## src/rtl/mem_stage_pkg.sv

```systemverilog
// Shared opcodes, state encoding and data-port command layout for the MEM stage.
// Pure declarations; no latency or flow control lives here.
package mem_stage_pkg;

   localparam logic [7:0] EXE_NOP_OP = 8'b0000_0000;
   localparam logic [7:0] EXE_ADD_OP = 8'b0010_0000;
   localparam logic [7:0] EXE_LB_OP  = 8'b1110_0000;
   localparam logic [7:0] EXE_LH_OP  = 8'b1110_0001;
   localparam logic [7:0] EXE_LW_OP  = 8'b1110_0011;
   localparam logic [7:0] EXE_LBU_OP = 8'b1110_0100;
   localparam logic [7:0] EXE_LHU_OP = 8'b1110_0101;
   localparam logic [7:0] EXE_SB_OP  = 8'b1110_1000;
   localparam logic [7:0] EXE_SH_OP  = 8'b1110_1001;
   localparam logic [7:0] EXE_SW_OP  = 8'b1110_1011;

   localparam logic [4:0]  NOPREGADDR = 5'b00000;
   localparam logic [31:0] ZEROWORD   = 32'h0000_0000;

   typedef enum logic [1:0] {
      ST_IDLE = 2'd0,
      ST_WAIT = 2'd1,
      ST_DONE = 2'd2
   } mem_state_t;

   typedef struct packed {
      logic        we;
      logic [3:0]  sel;
      logic [31:0] wdata;
      logic [31:0] addr;
   } dm_cmd_t;

endpackage

```

## src/rtl/mem_align.sv

```systemverilog
// Lane steering for the data port: byte enables, store replication, load extraction.
// Purely combinational, zero latency; no flow control.
module mem_align
   import mem_stage_pkg::*;
(
   input  logic [7:0]  aluop,
   input  logic [1:0]  offset,
   input  logic [31:0] rt,
   input  logic [31:0] rdata,
   output logic        is_mem,
   output logic        is_store,
   output logic        misaligned,
   output logic [3:0]  sel,
   output logic [31:0] wdata,
   output logic [31:0] load_data
);

   logic [7:0]  byte_v;
   logic [15:0] half_v;

   // Big-endian: offset 0 is the most significant byte lane.
   always_comb begin
      byte_v = rdata[31:24];
      case (offset)
         2'd0: byte_v = rdata[31:24];
         2'd1: byte_v = rdata[23:16];
         2'd2: byte_v = rdata[15:8];
         2'd3: byte_v = rdata[7:0];
         default: byte_v = rdata[31:24];
      endcase
      half_v = offset[1] ? rdata[15:0] : rdata[31:16];
   end

   always_comb begin
      is_mem     = 1'b0;
      is_store   = 1'b0;
      misaligned = 1'b0;
      sel        = 4'b0000;
      wdata      = ZEROWORD;
      load_data  = ZEROWORD;
      case (aluop)
         EXE_LB_OP, EXE_LBU_OP: begin
            is_mem    = 1'b1;
            sel       = 4'b1000 >> offset;
            load_data = (aluop == EXE_LB_OP) ? {{24{byte_v[7]}}, byte_v} : {24'h0, byte_v};
         end
         EXE_LH_OP, EXE_LHU_OP: begin
            is_mem     = 1'b1;
            misaligned = offset[0];
            sel        = offset[1] ? 4'b0011 : 4'b1100;
            load_data  = (aluop == EXE_LH_OP) ? {{16{half_v[15]}}, half_v} : {16'h0, half_v};
         end
         EXE_LW_OP: begin
            is_mem     = 1'b1;
            misaligned = |offset;
            sel        = 4'b1111;
            load_data  = rdata;
         end
         EXE_SB_OP: begin
            is_mem   = 1'b1;
            is_store = 1'b1;
            sel      = 4'b1000 >> offset;
            wdata    = {4{rt[7:0]}};
         end
         EXE_SH_OP: begin
            is_mem     = 1'b1;
            is_store   = 1'b1;
            misaligned = offset[0];
            sel        = offset[1] ? 4'b0011 : 4'b1100;
            wdata      = {2{rt[15:0]}};
         end
         EXE_SW_OP: begin
            is_mem     = 1'b1;
            is_store   = 1'b1;
            misaligned = |offset;
            sel        = 4'b1111;
            wdata      = rt;
         end
         default: ;
      endcase
   end

endmodule

```

## src/rtl/mem_stage.sv

```systemverilog
// MEM pipeline stage: ALU passthrough (0 cycles) or req/ack data access (>= 3 cycles).
// Holds the pipeline via stallreq while a transfer is pending; abandons it after ACK_TIMEOUT waits.
module mem_stage
   import mem_stage_pkg::*;
#(
   parameter int ACK_TIMEOUT = 255
) (
   input  logic        clk,
   input  logic        rst,
   input  logic [4:0]  ex_wd,
   input  logic        ex_wreg,
   input  logic [31:0] ex_wdata,
   input  logic [7:0]  ex_aluop,
   input  logic [31:0] ex_mem_addr,
   input  logic [31:0] ex_reg2,
   output logic [4:0]  mem_wd,
   output logic        mem_wreg,
   output logic [31:0] mem_wdata,
   output logic        stallreq,
   output logic        addr_err,
   output logic        bus_err,
   output logic        dm_req,
   output logic        dm_we,
   output logic [31:0] dm_addr,
   output logic [3:0]  dm_sel,
   output logic [31:0] dm_wdata,
   input  logic [31:0] dm_rdata,
   input  logic        dm_ack
);

   localparam logic [7:0] TO_LAST = 8'(ACK_TIMEOUT - 1);

   mem_state_t  state;
   logic [7:0]  cnt;
   logic        err_q;
   logic        req_q;
   logic [31:0] rbuf;
   dm_cmd_t     cmd_q;

   logic        is_mem, is_store, misaligned;
   logic [3:0]  al_sel;
   logic [31:0] al_wdata, al_load;
   logic        go;

   mem_align u_align (
      .aluop      (ex_aluop),
      .offset     (ex_mem_addr[1:0]),
      .rt         (ex_reg2),
      .rdata      (dm_rdata),
      .is_mem     (is_mem),
      .is_store   (is_store),
      .misaligned (misaligned),
      .sel        (al_sel),
      .wdata      (al_wdata),
      .load_data  (al_load)
   );

   assign go = (state == ST_IDLE) && is_mem && !misaligned;

   always_ff @(posedge clk) begin
      if (rst) begin
         state <= ST_IDLE;
         cnt   <= 8'd0;
         err_q <= 1'b0;
         req_q <= 1'b0;
         rbuf  <= ZEROWORD;
         cmd_q <= '0;
      end else begin
         case (state)
            ST_IDLE: begin
               if (go) begin
                  state       <= ST_WAIT;
                  cnt         <= 8'd0;
                  err_q       <= 1'b0;
                  req_q       <= 1'b1;
                  cmd_q.we    <= is_store;
                  cmd_q.sel   <= al_sel;
                  cmd_q.wdata <= al_wdata;
                  cmd_q.addr  <= {ex_mem_addr[31:2], 2'b00};
               end
            end
            ST_WAIT: begin
               cnt <= cnt + 8'd1;
               // An ack on the final permitted cycle still wins over the timeout.
               if (dm_ack) begin
                  rbuf  <= al_load;
                  req_q <= 1'b0;
                  state <= ST_DONE;
               end else if (cnt == TO_LAST) begin
                  err_q <= 1'b1;
                  req_q <= 1'b0;
                  state <= ST_DONE;
               end
            end
            ST_DONE: state <= ST_IDLE;
            default: state <= ST_IDLE;
         endcase
      end
   end

   always_comb begin
      mem_wd    = NOPREGADDR;
      mem_wreg  = 1'b0;
      mem_wdata = ZEROWORD;
      stallreq  = 1'b0;
      addr_err  = 1'b0;
      bus_err   = 1'b0;
      if (!rst) begin
         case (state)
            ST_IDLE: begin
               mem_wd    = ex_wd;
               mem_wdata = ex_wdata;
               mem_wreg  = ex_wreg && !is_mem;
               stallreq  = go;
               addr_err  = is_mem && misaligned;
            end
            ST_WAIT: begin
               mem_wd    = ex_wd;
               mem_wdata = ex_wdata;
               stallreq  = 1'b1;
            end
            ST_DONE: begin
               mem_wd    = ex_wd;
               mem_wdata = ex_wdata;
               bus_err   = err_q;
               if (!cmd_q.we && !err_q) begin
                  mem_wreg  = ex_wreg;
                  mem_wdata = rbuf;
               end
            end
            default: ;
         endcase
      end
   end

   assign dm_req   = req_q;
   assign dm_we    = cmd_q.we;
   assign dm_sel   = cmd_q.sel;
   assign dm_wdata = cmd_q.wdata;
   assign dm_addr  = cmd_q.addr;

endmodule

```

## config.mk

```make
export PLATFORM = ihp-sg13g2
export DESIGN_NAME = mem_stage
export DESIGN_NICKNAME = d
export VERILOG_FILES = /design/src/rtl/mem_stage_pkg.sv /design/src/rtl/mem_align.sv /design/src/rtl/mem_stage.sv
export SDC_FILE = /design/constraint.sdc
export NUM_CORES = 1
export LEC_CHECK = 0
export ABC_AREA = 1
export ABC_CLOCK_PERIOD_IN_PS = 1350
export BUFFER_PORTS_ARGS = -buffer_cell sg13g2_buf_1
export CAP_MARGIN = 0
export CORE_MARGIN = 25
export CORE_UTILIZATION = 40
export DETAILED_ROUTE_END_ITERATION = 7
export GPL_TIMING_DRIVEN = 0
export PLACE_DENSITY_LB_ADDON = 0.1
export SLEW_MARGIN = 20
export SYNTH_ARGS = -nofsm -noshare
export SYNTH_HDL_FRONTEND = slang
export SYNTH_SLANG_ARGS = --single-unit
```

## constraint.sdc

```tcl
create_clock -name clk -period 1.35 [get_ports clk]
set_input_delay 0.0675 -clock clk [delete_from_list [all_inputs] [get_ports clk]]
set_output_delay 0.0675 -clock clk [all_outputs]
set_load 0.03 [all_outputs]
```

==> out/qor.csv, run 1 <==
metric,value,unit
wire per inst,27.7,um
relative slew slack,88.1,%
Total Wirelength,36.9,mm
CTS Sinks,111,
Iteration-0 DRC Markers,479,
max-fanout violation count,1,
initial antenna violation count,0,
area post-placement,0.0145,sq mm
type of origin of the critical path,flip-flop,
Final nets,1477,
Fin Setup TNS,-93.0,ps
"Worst Path Class, Setup",flip-flop to output pin,
Critical-path top delay cell,dfrbpq_2,
Core ar.,0.0281,sq mm
Die W,220,um
cell area after synthesis,0.0115,sq mm
post-synthesis cell type count,30,
fillers,1551,
Hold Crit Class,input port to flip-flop,
Metal2 Routed Length,18.3,mm
diode count,0,
violated checks,"fanout limit, setup timing",
Period minus WS final,1380,ps
root buffer cell,buf_8,
clock insertion delay at the later pin of the skew report,310,ps
H-tree level count,4,
"FF+latch count, synth",111,
synthesized area per cell,14.1,sq um
final clock skew,6.70,ps
CTS tree,done,
Yosys Warn Count,1,
max incr delay on CP,210,ps
most frequent cells after synthesis,"nand2_1 (187), a21oi_1 (114), dfrbpq_1 (111)",
most common cell in the netlist,nand2_1,
max_cap viols,0,
CP max FO,8,
Final Hold Viols,0,
worst vdd ir,11.7,mV
total grt overflow,0,
final worst path period share,102,%
residual DRC count,0,
vias in the first global route,7290,
Worst Path Required,1280,ps
unrepaired setup endpoints after global routing,yes,
CP arrival,1310,ps
power density cells,468,mW/mm^2
"Seq/Total Area, Yosys",47.2,%
Pleak,799,nW
DRT antenna net count,0,
Core Rows,44,
first-pass GRT wire length,53.1,mm
GR Util All Layers,9.97,%
Setup-failing EPs final,5,
Max clock buf depth,2,
crit-path cells,buf_4 > buf_8 > nor2_2 > nand3_1 > buf_2 > nand3_1 > buf_4 > buf_8 > nor2_1 > buf_2,
TritonRoute pass-1 iters,5,
Worst Reg2Reg Path Length in Cells,12,
share of layout cells above drive strength 1,13.1,%
hold depth,3,
HPWL Detailed,29.5,mm
Initial Util,41.0,%
pin count of the biggest net entering global routing,17,
Critical Path Sink Type,output pin,
Inserted Clock Buffers,17,
Slew @ Worst Pin,299,ps
routed vias,7194,
die area,0.0482,sq mm
Boundary Pins,256,
Post-synth top flop,dfrbpq_1,
Synth Instances,817,
top-area cell type share of the netlist area,47.2,%
DR WL Metal3,17.3,mm
Port-buffer cells,251,
Placer Congestion,0.573,
Final Power,7.94,mW
slack of the critical path,-31.7,ps
Final Cell Area,0.0170,sq mm
Max Clk Rate,724,MHz
Metal4 WL,1.29,mm
status,finished with violations,
vias per inst,5.40,
"top cells by area, synth","dfrbpq_1 (47%), nand2_1 (12%), a21oi_1 (9.0%)",
cell accounting for the most synthesized area,dfrbpq_1,
n_taps,0,
P&R area growth vs syn,47.4,%
Final Max Slew Viols,0,
die height,220,um
"CTS clk-pin slew, worst paths",30,ps
stage by stage:
step	worst slack, ps	hold slack (ps)	cells	util (%)
after floorplan	196	177	928	-
after global placement	-184	239	1179	50.3
after detailed placement	-842	239	1233	51.7
after CTS	-63.1	10.8	1314	58.8
after global routing	-130	21.5	1331	60.4
final	-31.7	23.1	1331	60.4
timing repair:
| item | CTS | global route |
|---|---|---|
| gates resized for setup | 90 | 63 |
| setup buffers | 18 | 18 |
| pin swaps | 12 | 17 |
| endpoints found under the setup margin | 116 | 115 |
| hold buffers | 46 | 0 |
| endpoints found under the hold margin | 46 | 0 |
report_power, final:
part | total [mW] | switching, mW | internal [mW]
Clock | 2.75 | 0.970 | 1.78
Combinational | 0.688 | 0.387 | 0.300
Sequential | 4.51 | 0.0118 | 4.49
Total | 7.94 | 1.37 | 6.57
metal layers:
metal   GRT usage (%)  share of wire (%)
Metal3           16.5                 47
Metal5              0             0.0081
Metal4          0.119                3.5
Metal2           24.0                 50
cell usage in the layout, fill, tap and decap left out, types with 3 or more instances in the layout:
| cell type | instances |
|---|---|
| nand3_1 | 21 |
| dlygate4sd3_1 | 46 |
| dfrbpq_2 | 3 |
| buf_8 | 23 |
| dfrbpq_1 | 108 |
| nor2_1 | 68 |
| a221oi_1 | 16 |
| nand2_1 | 177 |
| buf_1 | 299 |
| nor2b_1 | 22 |
| nor4_1 | 3 |
| inv_1 | 47 |
| inv_2 | 6 |
| nor2_2 | 11 |
| nand2b_1 | 20 |
| nor3_1 | 13 |
| nand2_2 | 25 |
| tiehi | 111 |
| a22oi_1 | 34 |
| buf_4 | 14 |
| buf_2 | 58 |
| a21oi_1 | 109 |
| o21ai_1 | 56 |
| buf_16 | 22 |
| a21oi_2 | 6 |
area by class of cell:
class	count	area, sq um	share of cell area, %
buffer	59	729	4.30
clock buffer	17	749	4.42
clock inverter	1	5.44	0.0321
inverter	54	316	1.86
multi-input combinational	590	5190	30.6
sequential	111	5440	32.1
tie	113	820	4.83
timing repair buffer	386	3710	21.9
flip-flops by register name (all words and copies together), names as in the netlist:
signal    cells
dm_addr      30
rbuf         32
state         2
cnt           8
dm_wdata     32
dm_sel        4
err_q         1
dm_req        1
dm_we         1
critical path, delay by kind of cell, from the launching register on:
kind / cells / cell delay, ps
simple gates: 4 / 240
buf+inv: 6 / 560
flops: 1 / 210
path summary, 6_finish.rpt:
check / from / to / slack, ps
worst max-delay path: state[1] / stallreq / -30
worst min-delay path: dm_rdata[1] / rbuf[1] / 20
worst max register to register: state[1] / dm_addr[11] / 20
worst min register to register: dm_wdata[4] / dm_wdata[4] / 290
logic make-up (layout without fill, tap and decap cells):
| group | after synthesis | in the layout | synth area share [%] |
|---|---|---|---|
| AO/OA/AOI/OAI | 221 | 221 | 18.7 |
| XOR/XNOR | 1 | 1 | 0.126 |
| buffers and inverters | 114 | 517 | 8.29 |
| flip-flops | 111 | 111 | 47.2 |
| other | 2 | 113 | 0.126 |
| AND/OR/NAND/NOR | 368 | 368 | 25.5 |
(Power assumes the default switching activity.)
==> run 2, diff against run 1 <==
Settings changed: SYNTH_HIERARCHICAL from default to 1.
==> run 2 against run 1 <==
Critical endpoint is now mem_wdata[27]. Sequential power rose by 1%. Total power rose by 2.4%. Synthesized cell count rose by 9.9%. The flow still finishes with violations (fanout limit, setup timing). Core utilization fell by 0.21 points. Non-clock buffer count fell by 11. Clock skew rose by 14 ps. Via count rose by 1.8%. Worst setup slack got worse by 78 ps. Final cell count rose by 5.2%. Clock power barely moved. Largest cell class unchanged. Fmax fell by 5.3%. Cell area rose by 4.2%.
==> out/qor.csv, run 2 <==
metric,value,unit
status,finished with violations,
violated checks,"fanout limit, setup timing",
TritonRoute pass-1 iters,4,
Initial Util,41.0,%
type of origin of the critical path,flip-flop,
Final nets,1546,
Critical Path Sink Type,output pin,
routed vias,7327,
final worst path period share,108,%
Setup-failing EPs final,33,
most frequent cells in the layout,"buf_1 (277), inv_1 (203), o21ai_1 (122)",
Period minus WS final,1460,ps
CP max FO,8,
Pleak,837,nW
cell area after synthesis,0.0121,sq mm
hold depth,4,
post-synthesis cell type count,31,
total grt overflow,0,
Hold Crit Class,input port to flip-flop,
CP arrival,1390,ps
Hold Worst Slack,38.9,ps
P&R area growth vs syn,46.6,%
"commonest non-fill, non-tap cell in the layout",buf_1,
fillers,1662,
final clock skew,20.6,ps
n_taps,0,
most common cell in the netlist,inv_1,
"Seq/Total Area, Yosys",45.1,%
Critical-path top delay cell,dfrbpq_2,
GR Util All Layers,9.58,%
diode count,0,
vias in the first global route,7554,
HPWL Detailed,30.5,mm
area of the multi-input gates,0.00481,sq mm
"top cells by area, synth","dfrbpq_1 (45%), a21oi_1 (9.3%), inv_1 (9.3%)",
max-fanout violation count,1,
first-pass GRT wire length,54.2,mm
worst vdd ir,8.23,mV
unrepaired setup endpoints after global routing,yes,
"FF+latch count, synth",111,
Die W,224,um
Synth Instances,898,
Max Clk Rate,685,MHz
fin cells,1400,
synthesized area per cell,13.4,sq um
Placed Instances,1316,
Boundary Pins,256,
Core Rows,45,
initial antenna violation count,0,
final core area utilization,60.2,%
Worst Reg2Reg Path Length in Cells,11,
HP Start,dm_ack,
vias per inst,5.23,
Core ar.,0.0294,sq mm
relative slew slack,89.9,%
power density cells,460,mW/mm^2
Port-buffer cells,252,
max_cap viols,0,
Final Cell Area,0.0177,sq mm
Final Max Slew Viols,0,
"Worst Path Class, Setup",flip-flop to output pin,
CTS Sinks,111,
die height,224,um
CP most frequent cell,buf_8,
Worst Path Required,1280,ps
DRT antenna net count,0,
Iteration-0 DRC Markers,402,
Post-synth top flop,dfrbpq_1,
H-tree level count,4,
residual DRC count,0,
worst hold path endpoint,state[0],
CTS tree,done,
cell accounting for the most synthesized area,dfrbpq_1,
Slew @ Worst Pin,253,ps
pin count of the biggest net entering global routing,17,
die area,0.0500,sq mm
Yosys Warn Count,4,
r2r setup slk,90,ps
"CTS clk-pin slew, worst paths",30,ps
area post-placement,0.0151,sq mm
worst flop-to-flop path endpoint,rbuf[29],
top-area cell type share of the netlist area,45.1,%
Fin Setup TNS,-2580,ps
wire per inst,26.8,um
share of layout cells above drive strength 1,13.1,%
Placer Congestion,0.566,
most frequent cells after synthesis,"inv_1 (205), a21oi_1 (123), o21ai_1 (122)",
max incr delay on CP,200,ps
Max clock buf depth,2,
Total Wirelength,37.5,mm
root buffer cell,buf_8,
clock insertion delay at the later pin of the skew report,310,ps
Inserted Clock Buffers,17,
Crit Reg-Reg Startpoint,state[1],
Seq. cell area,0.00544,sq mm
slack of the critical path,-110,ps
crit-path cells,inv_4 > nor3_2 > buf_8 > nand2_2 > buf_8 > buf_16 > a221oi_1 > buf_2,
Final Hold Viols,0,
run 2: changes by cell type after synthesis, sizes merged, moves of 16 or more:
cell and delta:
nand3 +20, inv +154, nand2 -110, nor2 -40, a221oi +16, a22oi -24, o21ai +66
run 2: cell type report:
type                       instances  share of cell area (%)
clock inverter                     1                  0.0308
tie                              113                    4.64
sequential                       111                    30.8
buffer                            61                    4.86
inverter                         208                    6.52
clock buffer                      17                    4.24
timing repair buffer             373                    21.7
multi-input combinational        516                    27.2
run 2: worst max-delay path by stage:
stage	start	end
after floorplan	ex_aluop[4]	cnt[6]
after global placement	ex_aluop[6]	cnt[6]
after detailed placement	ex_aluop[6]	cnt[6]
after CTS	state[1]	mem_wdata[5]
after global routing	state[1]	mem_wdata[5]
final	state[1]	mem_wdata[27]
run 2: critical path, delay by kind of cell (launching register included):
family	cells	cell delay, ps
AO/OA/AOI/OAI	1	140
buffers and inverters	5	500
flip-flops	1	200
AND/OR/NAND/NOR	2	250
run 2: routing by layer:
layer / global-route usage, % / vias to the layer above / routed length (um)
Metal5: 0 / - / 0
Metal4: 0.155 / 0 / 1080
Metal3: 16.8 / 134 / 17800
Metal2: 21.9 / 3317 / 18600
Metal1: - / 3876 / -
run 2: logic make-up (layout without fill, tap and decap cells):
group                  Yosys count  after routing  share of synthesized area (%)
DFF                            111            111                           45.1
muxes                            2              2                          0.301
and+or+nand+nor                221            221                           15.3
other                            2            113                          0.120
AOI/OAI and AO/OA              293            293                           23.8
buffers and inverters          269            660                           15.4
run 2: per-stage QoR:
step	total power, mW	setup slack [ps]
finish	8.13	-110
detailed placement	5.27	-979
floorplan	4.99	45.8
global placement	5.24	-413
CTS	8.11	-121
global route	8.38	-226
run 2: power by group:
part           total [mW]  internal (mW)  switching, mW
Combinational       0.831          0.362          0.469
Clock                2.73           1.78          0.954
Sequential           4.56           4.54         0.0219
Total                8.13           6.68           1.44
run 2: what timing repair did:
action                                  CTS  global route
hold endpoints to repair                 32             0
endpoints found under the setup margin  122           120
hold buffers                             31             0
resized for setup                       109            73
pin swaps                                16            21
setup buffers                            19            17
==> run 3, diff against run 2 <==
Settings changed: CAP_MARGIN 0 to 30, RECOVER_POWER from default to 100, SKIP_LAST_GASP from default to 1.
==> run 3 against run 2 <==
The flow still finishes with violations (fanout limit, setup timing). Total power hardly changed. Cell area is essentially flat. Die area unchanged. Clock power about the same. Largest cell class unchanged. Worst setup slack got worse by 8.9 ps. Global-route usage barely moved. Critical endpoint unchanged. Via count about the same. Critical path depth unchanged. Clock skew rose by 0.75 ps. Core utilization is 0.056 points lower. Wire length about the same.
==> out/qor.csv, run 3 (same netlist as run 2, synthesis figures left out) <==
metric,value,unit
status,finished with violations,
violated checks,"fanout limit, setup timing",
"Worst Path Class, Setup",flip-flop to output pin,
"commonest non-fill, non-tap cell in the layout",buf_1,
Fin Setup TNS,-2450,ps
residual DRC count,0,
Core ar.,0.0294,sq mm
Worst path depth,8,
Final Hold Viols,0,
area post-placement,0.0151,sq mm
relative slew slack,89.6,%
crit-path cells,inv_4 > nor3_2 > buf_8 > nand2_2 > buf_8 > buf_16 > a221oi_1 > buf_2,
Inserted Clock Buffers,17,
CP most frequent cell,buf_8,
vias per inst,5.24,
routed vias,7332,
die area,0.0500,sq mm
Worst Path Required,1280,ps
Placer Congestion,0.566,
final clock skew,21.4,ps
Final Cell Area,0.0177,sq mm
CTS tree,done,
Port-buffer cells,252,
Die W,224,um
Core Rows,45,
Crit Reg-Reg Startpoint,state[1],
TritonRoute pass-1 iters,4,
power density cells,460,mW/mm^2
HP Start,dm_ack,
Final Power,8.13,mW
wire per inst,26.8,um
unrepaired setup endpoints after global routing,yes,
final worst path period share,109,%
CP arrival,1400,ps
diode count,0,
pin count of the biggest net entering global routing,17,
Slew @ Worst Pin,261,ps
Hold Worst Slack,44.0,ps
"CTS clk-pin slew, worst paths",30,ps
Initial Util,41.0,%
Iteration-0 DRC Markers,409,
n_taps,0,
Hold Crit Class,input port to flip-flop,
"delay-heaviest family, CP",buffers and inverters,
Final Max Slew Viols,0,
most frequent cells in the layout,"buf_1 (274), inv_1 (203), o21ai_1 (122)",
hold depth,4,
worst hold path endpoint,state[0],
total grt overflow,0,
first-pass GRT wire length,54.2,mm
clock insertion delay at the later pin of the skew report,310,ps
Worst Reg2Reg Path Length in Cells,11,
Final nets,1544,
Boundary Pins,256,
vias in the first global route,7563,
worst vdd ir,8.23,mV
CP bufs+invs,5,
worst flop-to-flop path endpoint,rbuf[23],
initial antenna violation count,0,
Pleak,838,nW
Setup-failing EPs final,33,
GR Util All Layers,9.58,%
max_cap viols,0,
Critical-path top delay cell,dfrbpq_2,
share of layout cells above drive strength 1,13.2,%
Critical Path Sink Type,output pin,
max-fanout violation count,1,
max incr delay on CP,200,ps
Max Clk Rate,681,MHz
Total Wirelength,37.5,mm
DRT antenna net count,0,
slack of the critical path,-119,ps
HPWL Detailed,30.5,mm
type of origin of the critical path,flip-flop,
r2r setup slk,90,ps
root buffer cell,buf_8,
Period minus WS final,1470,ps
CTS Sinks,111,
Max clock buf depth,2,
CP max FO,8,
H-tree level count,4,
P&R area growth vs syn,46.5,%
die height,224,um
## run 3: through the flow
stage | cells | util (%) | setup WS, ps
floorplan | 1009 | - | 45.8
global placement | 1261 | 50.0 | -413
detailed placement | 1316 | 51.4 | -979
CTS | 1384 | 57.6 | -121
global route | 1398 | 60.1 | -216
finish | 1398 | 60.1 | -119
## run 3: worst max path at each step
stage                start             to  slack, ps
3_3_place_gp   ex_aluop[6]         cnt[6]       -410
3_5_place_dp   ex_aluop[6]         cnt[6]       -980
2_1_floorplan  ex_aluop[4]         cnt[6]         50
5_1_grt           state[1]   mem_wdata[5]       -220
4_1_cts           state[1]   mem_wdata[5]       -120
6_report          state[1]  mem_wdata[27]       -120
## run 3: repair_timing
item	CTS	global route
endpoints found under the setup margin	122	120
endpoints found under the hold margin	32	0
setup buffers	19	15
hold buffers	31	0
pin swaps	16	21
resized for setup	105	77
## run 3: worst reg2reg max path: cells and delay by family, from the launching register on
family / cells / stage delay [ps]
AO/OA/AOI/OAI: 2 / 160
AND/OR/NAND/NOR: 2 / 160
buffers and inverters: 7 / 610
flip-flops: 1 / 190
## run 3: final cells by class
type                    count  area, sq um
plain buffers              61          860
inverters                 208         1150
multi-input cells         516         4810
clock buffers              17          749
repair buffers            371         3830
fillers                  1659        11700
clock inverters             1         5.44
tie cells                 113          820
flip-flops and latches    111         5440
## run 3: routing by layer
metal / wire length (um) / track usage (%) / vias up / part of all wire, %
Metal5: 0 / 0 / - / 0
Metal4: 1050 / 0.207 / 0 / 2.8
Metal3: 17700 / 16.7 / 134 / 47
Metal2: 18700 / 21.9 / 3325 / 50
Metal1: - / - / 3873 / -
## run 3: report_power, final
group / internal, mW / switching [mW] / total, mW
clock: 1.78 / 0.955 / 2.73
combinational: 0.359 / 0.467 / 0.827
sequential: 4.54 / 0.0217 / 4.56
total: 6.68 / 1.44 / 8.13
